==> src/rtl/img_sram_ctrl.sv <==
// img_sram_ctrl: access controller for the 256x256x8 image SRAM.
// Port A issues raster read/write bursts with an auto-incrementing (row, col) address;
// port B issues single-pixel reads. Requests are arbitrated round-robin in IDLE and every
// SRAM-side signal is registered, so address and enables only change on posedge clk.
// Optional feature macro:
//   IMG_SRAM_CTRL_PREEMPT_EN - a pending port B read may take a 2-cycle slot between A beats.
module img_sram_ctrl #(
  parameter int unsigned BURST_W = 16
) (
  input  logic               clk,
  input  logic               rst_n,
  // Port A: host burst loader/unloader
  input  logic               a_req,
  input  logic               a_we,
  input  logic [7:0]         a_row,
  input  logic [7:0]         a_col,
  input  logic [BURST_W-1:0] a_len,
  input  logic [7:0]         a_wdata,
  input  logic               a_wvalid,
  output logic               a_wready,
  output logic               a_gnt,
  output logic               a_rvalid,
  output logic               a_done,
  // Port B: convolution engine single reads
  input  logic               b_req,
  input  logic [7:0]         b_row,
  input  logic [7:0]         b_col,
  output logic               b_gnt,
  output logic               b_rvalid,
  // Shared read data
  output logic [7:0]         rdata,
  // SRAM master side
  output logic [7:0]         sram_row,
  output logic [7:0]         sram_col,
  output logic [7:0]         sram_din,
  output logic               sram_write_en,
  output logic               sram_sense_en,
  input  logic [7:0]         sram_dout,
  output logic               busy
);

  localparam int unsigned CntW = BURST_W + 1;

  typedef enum logic [1:0] {
    StIdle,
    StABurst,
    StBRd,
    StBSlot
  } state_e;

  state_e state_q, state_d;

  // Burst context
  logic [7:0]      row_q, row_d;
  logic [7:0]      col_q, col_d;
  logic            we_q, we_d;
  logic [CntW-1:0] left_q, left_d;    // beats not yet issued to the SRAM
  logic [1:0]      since_q, since_d;  // A beats issued since the last B slot, saturating at 2
  logic            last_b_q, last_b_d;
  logic            cool_q, cool_d;    // blocks grants for one cycle after a service
  logic            done_q, done_d;

  // Registered SRAM side
  logic [7:0] sram_row_q, sram_row_d;
  logic [7:0] sram_col_q, sram_col_d;
  logic [7:0] sram_din_q, sram_din_d;
  logic       sram_we_q, sram_we_d;
  logic       sram_se_q, sram_se_d;

  // Read pipeline: which port owns the read currently in the SRAM
  logic       rd_a_q, rd_a_d;
  logic       rd_b_q, rd_b_d;
  logic       a_rvalid_q, b_rvalid_q;
  logic [7:0] rdata_q;

  // Arbitration and beat-source signals
  logic            idle_ok;
  logic            pick_a, pick_b;
  logic            grant_a, grant_b;
  logic            slot;
  logic            a_phase;
  logic            beats_rem;
  logic            a_issue;
  logic            burst_end;
  logic [7:0]      row_eff, col_eff;
  logic            we_eff;
  logic [CntW-1:0] left_eff;

`ifdef IMG_SRAM_CTRL_PREEMPT_EN
  // B may cut in only while A still has beats to issue and after 2 A beats since the last slot.
  assign slot = (state_q == StABurst) && b_req && (left_q != '0) && (since_q == 2'd2);
`else
  assign slot = 1'b0;
`endif

  // Round-robin arbitration in IDLE; on a tie the port not served last wins.
  always_comb begin
    idle_ok = (state_q == StIdle) && !cool_q;
    pick_a  = a_req && (!b_req || last_b_q);
    pick_b  = b_req && (!a_req || !last_b_q);
    grant_a = idle_ok && pick_a;
    grant_b = idle_ok && pick_b;
  end

  // Beat source: in the grant cycle the burst context comes straight from the port inputs,
  // so the first beat can be issued at the posedge that ends the grant cycle.
  always_comb begin
    if (grant_a) begin
      row_eff  = a_row;
      col_eff  = a_col;
      we_eff   = a_we;
      left_eff = {1'b0, a_len} + CntW'(1);
      a_phase  = 1'b1;
    end else begin
      row_eff  = row_q;
      col_eff  = col_q;
      we_eff   = we_q;
      left_eff = left_q;
      a_phase  = (state_q == StABurst) && !slot;
    end
    beats_rem = (left_eff != '0);
    a_wready  = a_phase && we_eff && beats_rem;
    a_issue   = a_phase && beats_rem && (!we_eff || a_wvalid);
    burst_end = (state_q == StABurst) && (left_q == '0);
  end

  // Next-state FSM; a burst ends in the cycle holding its last beat.
  always_comb begin
    state_d = state_q;
    done_d  = 1'b0;
    cool_d  = 1'b0;
    unique case (state_q)
      StIdle: begin
        if (grant_a) begin
          state_d = StABurst;
        end else if (grant_b) begin
          state_d = StBRd;
        end
      end
      StABurst: begin
        if (slot) begin
          state_d = StBSlot;
        end else if (burst_end) begin
          state_d = StIdle;
          done_d  = 1'b1;
          cool_d  = 1'b1;
        end
      end
      StBRd: begin
        state_d = StIdle;
        cool_d  = 1'b1;
      end
      StBSlot: begin
        state_d = StABurst;
      end
      default: begin
        state_d = StIdle;
      end
    endcase
  end

  // Burst context update: address wraps as one 16-bit {row, col} counter.
  always_comb begin
    {row_d, col_d} = {row_eff, col_eff};
    we_d           = we_eff;
    left_d         = left_eff;
    if (a_issue) begin
      {row_d, col_d} = {row_eff, col_eff} + 16'd1;
      left_d         = left_eff - CntW'(1);
    end

    since_d = since_q;
    if (grant_a) begin
      since_d = 2'd2;
    end else if (slot) begin
      since_d = 2'd0;
    end else if (a_issue && (since_q != 2'd2)) begin
      since_d = since_q + 2'd1;
    end

    last_b_d = last_b_q;
    if (grant_a) begin
      last_b_d = 1'b0;
    end else if (b_gnt) begin
      last_b_d = 1'b1;
    end
  end

  // SRAM command for the next cycle: A beat, B read, or Hold.
  always_comb begin
    sram_row_d = sram_row_q;
    sram_col_d = sram_col_q;
    sram_din_d = sram_din_q;
    sram_we_d  = 1'b0;
    sram_se_d  = 1'b1;
    rd_a_d     = 1'b0;
    rd_b_d     = 1'b0;
    if (a_issue) begin
      sram_row_d = row_eff;
      sram_col_d = col_eff;
      sram_we_d  = we_eff;
      sram_se_d  = we_eff;
      rd_a_d     = !we_eff;
      if (we_eff) begin
        sram_din_d = a_wdata;
      end
    end else if (b_gnt) begin
      sram_row_d = b_row;
      sram_col_d = b_col;
      sram_se_d  = 1'b0;
      rd_b_d     = 1'b1;
    end
  end

  // Control state; cool_q resets high so no grant is visible during or right after reset.
  always_ff @(posedge clk or negedge rst_n) begin
    if (!rst_n) begin
      state_q  <= StIdle;
      row_q    <= '0;
      col_q    <= '0;
      we_q     <= 1'b0;
      left_q   <= '0;
      since_q  <= 2'd2;
      last_b_q <= 1'b1;
      cool_q   <= 1'b1;
      done_q   <= 1'b0;
    end else begin
      state_q  <= state_d;
      row_q    <= row_d;
      col_q    <= col_d;
      we_q     <= we_d;
      left_q   <= left_d;
      since_q  <= since_d;
      last_b_q <= last_b_d;
      cool_q   <= cool_d;
      done_q   <= done_d;
    end
  end

  // SRAM-side registers; reset drives Hold.
  always_ff @(posedge clk or negedge rst_n) begin
    if (!rst_n) begin
      sram_row_q <= '0;
      sram_col_q <= '0;
      sram_din_q <= '0;
      sram_we_q  <= 1'b0;
      sram_se_q  <= 1'b1;
      rd_a_q     <= 1'b0;
      rd_b_q     <= 1'b0;
    end else begin
      sram_row_q <= sram_row_d;
      sram_col_q <= sram_col_d;
      sram_din_q <= sram_din_d;
      sram_we_q  <= sram_we_d;
      sram_se_q  <= sram_se_d;
      rd_a_q     <= rd_a_d;
      rd_b_q     <= rd_b_d;
    end
  end

  // Read return: capture SRAM data at the posedge ending the read cycle.
  always_ff @(posedge clk or negedge rst_n) begin
    if (!rst_n) begin
      a_rvalid_q <= 1'b0;
      b_rvalid_q <= 1'b0;
      rdata_q    <= '0;
    end else begin
      a_rvalid_q <= rd_a_q;
      b_rvalid_q <= rd_b_q;
      if (rd_a_q || rd_b_q) begin
        rdata_q <= sram_dout;
      end
    end
  end

  assign a_gnt         = grant_a;
  assign b_gnt         = grant_b || slot;
  assign a_done        = done_q;
  assign a_rvalid      = a_rvalid_q;
  assign b_rvalid      = b_rvalid_q;
  assign rdata         = rdata_q;
  assign sram_row      = sram_row_q;
  assign sram_col      = sram_col_q;
  assign sram_din      = sram_din_q;
  assign sram_write_en = sram_we_q;
  assign sram_sense_en = sram_se_q;
  assign busy          = (state_q != StIdle);

endmodule

==> config.mk <==
export PLATFORM = ihp-sg13g2
export DESIGN_NAME = img_sram_ctrl
export DESIGN_NICKNAME = d
export VERILOG_FILES = /design/src/rtl/img_sram_ctrl.sv
export SDC_FILE = /design/constraint.sdc
export NUM_CORES = 1
export LEC_CHECK = 0
export BUFFER_PORTS_ARGS = -buffer_cell sg13g2_buf_2
export CAP_MARGIN = 20
export CORE_ASPECT_RATIO = 2
export CORE_MARGIN = 20
export CORE_UTILIZATION = 54
export CTS_BUF_LIST = sg13g2_buf_2
export DETAILED_ROUTE_END_ITERATION = 8
export GPL_TIMING_DRIVEN = 0
export HOLD_SLACK_MARGIN = 0.05
export PLACE_DENSITY = 0.81
export SYNTH_ARGS = -nofsm -noshare
export SYNTH_HDL_FRONTEND = slang
export SYNTH_SLANG_ARGS = --single-unit
==> constraint.sdc <==
create_clock -name clk -period 2.3 [get_ports clk]
set_input_delay 0.345 -clock clk [delete_from_list [all_inputs] [get_ports clk]]
set_output_delay 0.345 -clock clk [all_outputs]
set_load 0.05 [all_outputs]
==> results of run 1 <==
==> worst max-delay path, delay by kind of cell <==
kind,cells,cell delay (ps)
AOI/OAI and AO/OA,2,260
buffers and inverters,7,970
and+or+nand+nor,5,770
==> final cells by class <==
type | count | share of cell area
Sequential cell | 77 | 0.405
Multi-Input combinational cell | 327 | 0.381
Timing Repair Buffer | 143 | 0.140
Buffer | 30 | 0.0372
Inverter | 30 | 0.0183
Clock buffer | 17 | 0.0166
Clock inverter | 3 | 0.00175
==> synthesized netlist by cell type <==
library cell | number | area [um^2]
nand2_2 | 1 | 10.9
mux2_1 | 31 | 562
nor3_1 | 10 | 90.7
inv_1 | 29 | 158
nor2b_1 | 5 | 45.4
inv_4 | 1 | 10.9
a221oi_1 | 5 | 72.6
buf_8 | 4 | 94.3
a21o_1 | 9 | 114
nor4_1 | 7 | 76.2
and4_1 | 4 | 58.1
xnor2_1 | 16 | 232
or3_1 | 5 | 63.5
or4_1 | 7 | 102
o21ai_1 | 32 | 290
a22oi_1 | 16 | 174
and3_1 | 3 | 38.1
a21oi_2 | 3 | 43.5
nand2b_1 | 3 | 27.2
or2_1 | 5 | 45.4
a21oi_1 | 26 | 236
nand2_1 | 33 | 240
nor2_1 | 23 | 167
buf_4 | 5 | 72.6
and3_2 | 1 | 12.7
nand3b_1 | 5 | 63.5
nand4_1 | 19 | 207
dfrbpq_1 | 77 | 3770
xor2_1 | 6 | 87.1
and2_1 | 21 | 191
nand3_1 | 28 | 254
and4_2 | 1 | 16.3
buf_1 | 14 | 102
buf_2 | 7 | 63.5
nor2_2 | 2 | 21.8
==> through the flow <==
stage | setup TNS [ps] | std cells | power, mW | setup WS (ps) | area (um^2)
detailed placement | -5830 | 603 | 5.01 | -438 | 9020
finish | 0 | 627 | 5.45 | 126 | 9320
global placement | 0 | 571 | 4.87 | 156 | 8790
global route | 0 | 627 | 5.70 | 2.08 | 9320
CTS | 0 | 624 | 5.44 | 8.76 | 9250
floorplan | 0 | 464 | 4.32 | 386 | 7810
==> kinds of logic (layout without fill, tap and decap cells) <==
group / after synthesis / after routing / synth area share
AND/OR/NAND/NOR: 183 / 183 / 0.221
AO/OA/AOI/OAI: 91 / 91 / 0.119
flip-flops: 77 / 77 / 0.483
buffers and inverters: 60 / 223 / 0.0641
multiplexers: 31 / 31 / 0.0720
XOR/XNOR: 22 / 22 / 0.0409
==> where the power goes <==
part           internal [mW]  total (mW)  switching, mW
clock network          0.148       0.438          0.290
logic                  0.817        2.17           1.36
registers               2.64        2.84          0.206
==> flip-flops by register name, summed over array words and instances (netlist names), 2 cells and up <==
| signal | cells |
|---|---|
| left_q | 17 |
| sram_row | 8 |
| col_q | 8 |
| row_q | 8 |
| state_q | 2 |
| rdata | 8 |
| sram_col | 8 |
| sram_din | 8 |
==> timing repair <==
item                                    4_1_cts  5_1_grt
endpoints found under the setup margin        6       23
gates resized for setup                      13        7
cloned                                        0        0
pin swaps                                     2        3
endpoints found under the hold margin         0        0
setup buffers                                 1        3
==> per-layer routing <==
metal,vias up,wire [um],track usage
Metal1,2020,-,-
Metal2,1928,10000,0.275
Metal3,283,7480,0.138
Metal4,0,2250,0.0197
Metal5,-,0,0
==> worst max-delay path by stage <==
stage / depth (start not counted) / slack, ps / end
3_5_place_dp: 13 / -440 / a_gnt
5_1_grt: 9 / 2 / b_gnt
6_report: 14 / 130 / sram_row[6]
3_3_place_gp: 9 / 160 / a_gnt
2_1_floorplan: 8 / 390 / a_wready
4_1_cts: 9 / 9 / b_gnt
==> flow_metrics.tcl, run 1 <==
set metrics [dict create \
    drv_fanout 1 \
    maxCapViolations 0 \
    cts.path.max_buffers 2 \
    grt_start_max_net_pins 17 \
    synth_seq_area_share 0.483 \
    tightest_slew_ps 291 \
    wl_um 19700 \
    via_per_inst 6.75 \
    setup_violations 0 \
    period_share 0.945 \
    required_ps 2490 \
    hold_path_depth 2 \
    ys_ff_latch 77 \
    port_buffers 107 \
    synth_cells 464 \
    hp-class "input pin to register" \
    fmax_mhz 460 \
    crit_type "input pin to register" \
    drive_gt1_frac 0.255 \
    r2r_cells 13 \
    hold_start "a_wdata[7]" \
    startpoint "a_len[2]" \
    worstPathMaxFanout 8 \
    std_cell_rows 44 \
    vias 4231 \
    cts-root-buf "buf_2" \
    avgRoutedWirePerCell_um 31.5 \
    die_h_um 210 \
    cts_hold_buf 0 \
    globalRouteOverflowTotal 0 \
    whs_ps 203 \
    die_area_mm2 0.0263 \
    final_common_cell "buf_2" \
    globalplace.congestion 0.564 \
    ir_drop_v 0.00428 \
    antenna_found_initial 0 \
    first_pass_iters 5 \
    cpPeakStageDelay_ps 260 \
    reg2reg_to "left_q[7]" \
    drt_iter0_markers 415 \
    clkTransAtPathRegs_ps 60 \
    r2r_start "last_b_q" \
    startpoint_type "input pin" \
    cpMaxStageDelayCell "nand4_1" \
    grt.total_usage 0.103 \
    fillers 702 \
    antenna_cells 0 \
    violations "fanout limit" \
    post-route-drc-count 0 \
    cts_tree "done" \
    multiInputGateArea_mm2 0.00355 \
    cts_htree_levels 4 \
    core_area_mm2 0.0141 \
    worstPathCellList "buf_2 -> nand4_1 -> nor2_1 -> buf_2 -> buf_1 -> nand4_1 -> and2_1 -> o21ai_1 -> buf_4 -> buf_1 -> nand2_2 -> buf_4 -> buf_1 -> o21ai_1" \
    most-common-layout-cells "buf_2 (132), dfrbpq_1 (77), buf_1 (41)" \
    die_x_um 125 \
    seq_area_mm2 0.00377 \
    first_global_vias 4162 \
    rsz0062_at_grt "no" \
    power_density_mw_per_mm2 585 \
    hpwlAfterDp_um 16400 \
    mappedNetlistNets 534 \
    tapCellCount 0 \
    reg2reg_slack_ps 160 \
    fin_crit_ps 2170 \
    cts_sinks 77 \
    clock_latency_ps 340 \
    grt_pass1_wl_um 29400 \
    finalClockSkew_ps 14.1 \
    syn2layout_area_growth_pct 19.2 \
    fin_util 0.663 \
    synth_warnings 1 \
    initial_core_util 0.556 \
    critPathMostFrequentCell "buf_1" \
    cts_buffers 17 \
    synth.avg_cell_area_um2 16.8 \
    endpoint_kind "register" \
    syn_area_mm2 0.00781 \
    ant_nets 0 \
    pin_count 111 \
    hold-path-endpoint "sram_din[7]" \
    fin_nets 696 \
    ys_types 35 \
    worstPathArrival_ps 2370 \
    leakagePower_nw 354 \
    final_max_slew_viol_count 0 \
    slew_headroom 0.884 \
    hold_violations 0 \
    outcome "complete, but fails checks" \
]
Note: power is estimated with default switching activity, not from simulation.
==> run 2, diff against run 1 <==
Settings changed: CORE_UTILIZATION 54 to 56, PLACE_DENSITY 0.81 to 0.84.
==> flow_metrics.tcl, run 2 (same netlist as run 1, synthesis figures left out) <==
set metrics [dict create \
    wl_metal4_um 2180 \
    cts_htree_levels 4 \
    std_cell_rows 43 \
    die_x_um 124 \
    required_ps 1960 \
    outcome "complete, but fails checks" \
    startpoint_type "register" \
    setup_violations 0 \
    via_per_inst 6.82 \
    initial_core_util 0.579 \
    die_area_mm2 0.0256 \
    port_buffers 107 \
    syn2layout_area_growth_pct 19.5 \
    endpoint_kind "output port" \
    most-common-layout-cells "buf_2 (134), dfrbpq_1 (77), buf_1 (46)" \
    drive_gt1_frac 0.261 \
    final_max_slew_viol_count 0 \
    core_area_mm2 0.0135 \
    critPathMostFrequentCell "buf_1" \
    wl_metal2_um 10200 \
    antenna_cells 0 \
    antenna_found_initial 0 \
    first_global_vias 4119 \
    final_common_cell "buf_2" \
    crit_type "register to output port" \
    crit_buf_inv 5 \
    violations "fanout limit" \
    post-route-drc-count 0 \
    fmax_mhz 461 \
    tapCellCount 0 \
    wl_um 19600 \
    maxCapViolations 0 \
    hpwlAfterDp_um 16100 \
    top_register "left_q" \
    tightest_slew_ps 290 \
    drv_fanout 1 \
    ant_nets 0 \
    hold_violations 0 \
    grt_pass1_wl_um 29100 \
    wl_metal3_um 7250 \
    hp-class "input pin to register" \
    first_pass_iters 5 \
    largest_reg_flops 17 \
    clock_latency_ps 350 \
    drt_iter0_markers 337 \
    rsz0062_at_grt "no" \
    cpMaxStageDelayCell "dfrbpq_1" \
    fin_crit_ps 2170 \
    pin_count 111 \
    vias 4315 \
    period_share 0.943 \
    setup-tns-final_ps 0 \
    cts-root-buf "buf_2" \
    power_density_mw_per_mm2 583 \
    globalRouteOverflowTotal 0 \
    finalClockSkew_ps 13.8 \
    whs_ps 188 \
    grt.total_usage 0.106 \
    ir_drop_v 0.00624 \
    fin_nets 702 \
    clkTransAtPathRegs_ps 60 \
    cts_hold_buf 0 \
    worstPathMaxFanout 8 \
    cts_buffers 17 \
    avgRoutedWirePerCell_um 31.0 \
    cpPeakStageDelay_ps 220 \
    cts.path.max_buffers 2 \
    leakagePower_nw 312 \
    die_h_um 207 \
    grt_start_max_net_pins 17 \
    critical_path.top_delay_family "buffers and inverters" \
    cts_tree "done" \
    cts_sinks 77 \
    globalplace.congestion 0.581 \
    fin_total_pwr_mw 5.44 \
    worstPathArrival_ps 1820 \
    slew_headroom 0.884 \
    worstPathCellList "nor2_2 -> nand3_1 -> nand2b_1 -> buf_1 -> inv_2 -> buf_1 -> buf_1 -> buf_2" \
]
## run 2: cell types whose count changed in the layout (fill, tap and decap cells not counted), sizes merged
| cell | delta |
|---|---|
| buf | +6 |
## run 2: cell type report
cell class | instances | area, um^2
Fill cell | 669 | 4150
Sequential cell | 77 | 3770
Timing Repair Buffer | 149 | 1330
Inverter | 30 | 171
Multi-Input combinational cell | 327 | 3570
Clock inverter | 3 | 16.3
Clock buffer | 17 | 154
Buffer | 30 | 336
## run 2: power breakdown
part / total [mW] / internal, mW / switching (mW)
clock network: 0.438 / 0.148 / 0.290
logic: 2.16 / 0.823 / 1.33
registers: 2.85 / 2.64 / 0.212
## run 2: per-layer routing
metal   vias up  part of all wire  track usage
Metal1     2037                 -            -
Metal2     2002              0.52        0.297
Metal5        -            0.0020            0
Metal4        5              0.11       0.0186
Metal3      271              0.37        0.134
## run 2: final timing paths
check                              end  slack (ps)       start  cells after the start
max                              b_gnt         130  state_q[1]                      8
min                        sram_din[6]         190  a_wdata[6]                      2
max reg2reg                  left_q[5]         230  state_q[1]                     13
min reg2reg                   a_rvalid         210      rd_a_q                      0
max in group asynchronous     rdata[5]        1400       rst_n                      4
min in group asynchronous     col_q[0]         580       rst_n                      3
## run 2: what timing repair did
| action | 4_1_cts | 5_1_grt |
|---|---|---|
| setup buffers | 2 | 7 |
| pin swaps | 1 | 4 |
| gates resized for setup | 6 | 13 |
| cloned | 0 | 0 |
| setup endpoints to repair | 11 | 16 |
## run 2: through the flow
stage	instance area [um^2]	worst slack (ps)	utilization	instances
global route	9340	4.45	0.692	633
finish	9340	132	0.692	633
detailed placement	9020	-311	0.669	604
floorplan	7810	386	-	464
global placement	8790	157	0.651	571
CTS	9230	17.0	0.684	626
==> run 3, diff against run 2 <==
Settings changed: ABC_AREA from default to 1, CORE_UTILIZATION 56 to 55.
==> flow_metrics.tcl, run 3 <==
set metrics [dict create \
    outcome "complete, but fails checks" \
    violations "fanout limit, setup timing" \
    rsz0062_at_grt "yes" \
    cts_sinks 77 \
    synth_seq_area_share 0.533 \
    post-route-drc-count 0 \
    cts_buffers 17 \
    synth_top_area_share 0.533 \
    hold_violations 0 \
    synth_top_area_cell "dfrbpq_1" \
    syn_area_mm2 0.00708 \
    synth_cells 434 \
    hold_path_depth 2 \
    ys_types 31 \
    crit_buf_inv 5 \
    wl_metal4_um 1190 \
    setup_violations 4 \
    synth_area_leaders "dfrbpq_1 (53%), nand2_1 (6.0%), xnor2_1 (4.7%)" \
    cpMaxStageDelayCell "dfrbpq_2" \
    wl_um 18200 \
    fin_util 0.770 \
    syn2layout_area_growth_pct 34.4 \
    cp.depth 18 \
    ys_top_cells_by_count "dfrbpq_1 (77), nand2_1 (59), inv_1 (58)" \
    fmax_mhz 416 \
    vias 3908 \
    setup-tns-final_ps -220 \
    worstPathCellList "inv_2 -> nand2_2 -> buf_2 -> nor2b_2 -> nand2_2 -> buf_8 -> buf_16 -> a21oi_2 -> a21o_1 -> and2_2 -> nand2_2 -> nor3_2 -> nand4_1 -> nor2_2 -> nand2_2 -> nand2_2 -> nor2_2 -> buf_8" \
    drive_gt1_frac 0.313 \
    grt.total_usage 0.101 \
    ys.flop_type "dfrbpq_1" \
    worstPathMaxFanout 7 \
    globalplace.congestion 0.533 \
    grt_start_max_net_pins 17 \
    std_cell_rows 41 \
    hp-class "input pin to register" \
    cts_htree_levels 4 \
    wl_metal2_um 11100 \
    core_area_mm2 0.0123 \
    endpoint_kind "output port" \
    final_common_cell "buf_2" \
    port_buffers 110 \
    via_per_inst 5.85 \
    hpwlAfterDp_um 13200 \
    wl_metal3_um 5820 \
    ant_nets 0 \
    clock_latency_ps 340 \
    finalClockSkew_ps 10.4 \
    worstPathArrival_ps 2060 \
    ir_drop_v 0.00393 \
    startpoint_type "register" \
    mappedNetlistNets 504 \
    cts-root-buf "buf_2" \
    drt_iter0_markers 299 \
    synth_warnings 1 \
    most-common-layout-cells "buf_2 (132), buf_1 (88), dfrbpq_1 (75)" \
    synthSimpleGateAreaFrac 0.214 \
    globalRouteOverflowTotal 0 \
    top_register "left_q" \
    final_area_mm2 0.00951 \
    fin_nets 737 \
    fillers 519 \
    largest_reg_flops 17 \
    synth-compound-area-share 0.0970 \
    cpPeakStageDelay_ps 210 \
    tightest_slew_ps 447 \
    placed_area_mm2 0.00829 \
    crit_type "register to output port" \
    fin_total_pwr_mw 2.30 \
    period_share 1.04 \
    first_global_vias 3598 \
    critPathMostFrequentCell "nand2_2" \
    synth.avg_cell_area_um2 16.3 \
    synth_xor_area_frac 0.0492 \
    tapCellCount 0 \
    cts_tree "done" \
    avgRoutedWirePerCell_um 27.2 \
    clkTransAtPathRegs_ps 70 \
    maxCapViolations 0 \
    first_pass_iters 5 \
    die_x_um 120 \
    r2r_cells 21 \
    pin_count 111 \
    die_area_mm2 0.0241 \
    layout_setup_ws_ps -102 \
    drv_fanout 1 \
    final_max_slew_viol_count 0 \
    die_h_um 200 \
    power_density_mw_per_mm2 242 \
    synth_comb_area_leader "simple AND/OR/NAND/NOR gates" \
    required_ps 1960 \
    critical_path.top_delay_family "simple AND/OR/NAND/NOR gates" \
    leakagePower_nw 251 \
    antenna_cells 0 \
    yosysMostFrequentCell "dfrbpq_1" \
    antenna_found_initial 0 \
    initial_core_util 0.573 \
    ys_ff_latch 77 \
    cts_hold_buf 0 \
    synthMuxAreaShare 0.0436 \
    slew_headroom 0.822 \
    grt_pass1_wl_um 25600 \
    cts.path.max_buffers 2 \
    fin_crit_ps 2400 \
]
run 3: cell types whose count changed in the layout (fill, tap and decap cells not counted), moves of 10 or more:
| cell | before | now |
|---|---|---|
| a21oi_1 | 26 | 10 |
| and2_1 | 20 | 0 |
| buf_1 | 46 | 88 |
| inv_1 | 31 | 54 |
| mux2_1 | 31 | 17 |
| nand2_1 | 30 | 49 |
| nand2_2 | 4 | 14 |
| nand2b_1 | 3 | 28 |
| nand4_1 | 19 | 6 |
run 3: routing by layer:
metal,GRT usage,vias to the layer above,part of all wire
Metal3,0.113,188,0.32
Metal5,0,-,0.00072
Metal4,0.00495,2,0.065
Metal2,0.312,1776,0.61
Metal1,-,1942,-
run 3: timing repair:
action / 4_1_cts / 5_1_grt
setup buffers: 55 / 28
gates cloned: 0 / 0
endpoints found under the hold margin: 0 / 0
setup endpoints to repair: 61 / 55
pin swaps: 19 / 30
gates resized for setup: 49 / 41
run 3: final timing paths:
path	slack (ps)	startpoint	endpoint
min in group asynchronous	480	rst_n	sram_row[3]
hold / removal	190	a_wdata[1]	sram_din[1]
setup / recovery	-100	state_q[1]	a_wready
max in group asynchronous	1190	rst_n	rdata[3]
hold reg to reg	230	rd_b_q	b_rvalid
setup reg to reg	-60	state_q[1]	row_q[5]
run 3: area by class of cell:
class / instances / area, um^2 / area share
plain buffers: 12 / 229 / 0.0240
multi-input cells: 286 / 2980 / 0.314
repair buffers: 214 / 2010 / 0.212
clock inverters: 3 / 16.3 / 0.00172
flip-flops and latches: 77 / 3780 / 0.397
inverters: 59 / 343 / 0.0360
clock buffers: 17 / 154 / 0.0162
run 3: where the power goes:
part	switching, mW	total, mW	internal, mW
logic	0.0565	0.103	0.0461
clock network	0.298	0.446	0.148
registers	0.00261	1.76	1.75
total	0.357	2.30	1.95
run 3: metrics by stage:
stage | cells | setup WS (ps) | hold slack [ps]
after global placement | 544 | -492 | 195
final | 668 | -102 | 188
after detailed placement | 572 | -1020 | 201
after floorplan | 434 | 14.0 | 193
after CTS | 647 | -10.7 | 162
after global routing | 668 | -264 | 125
run 3: kinds of logic after synthesis:
kind of cell / after synthesis
buffers and inverters: 71
and+or+nand+nor: 175
xor gates and xnor gates: 24
muxes: 17
DFF: 77
AOI/OAI and AO/OA: 70
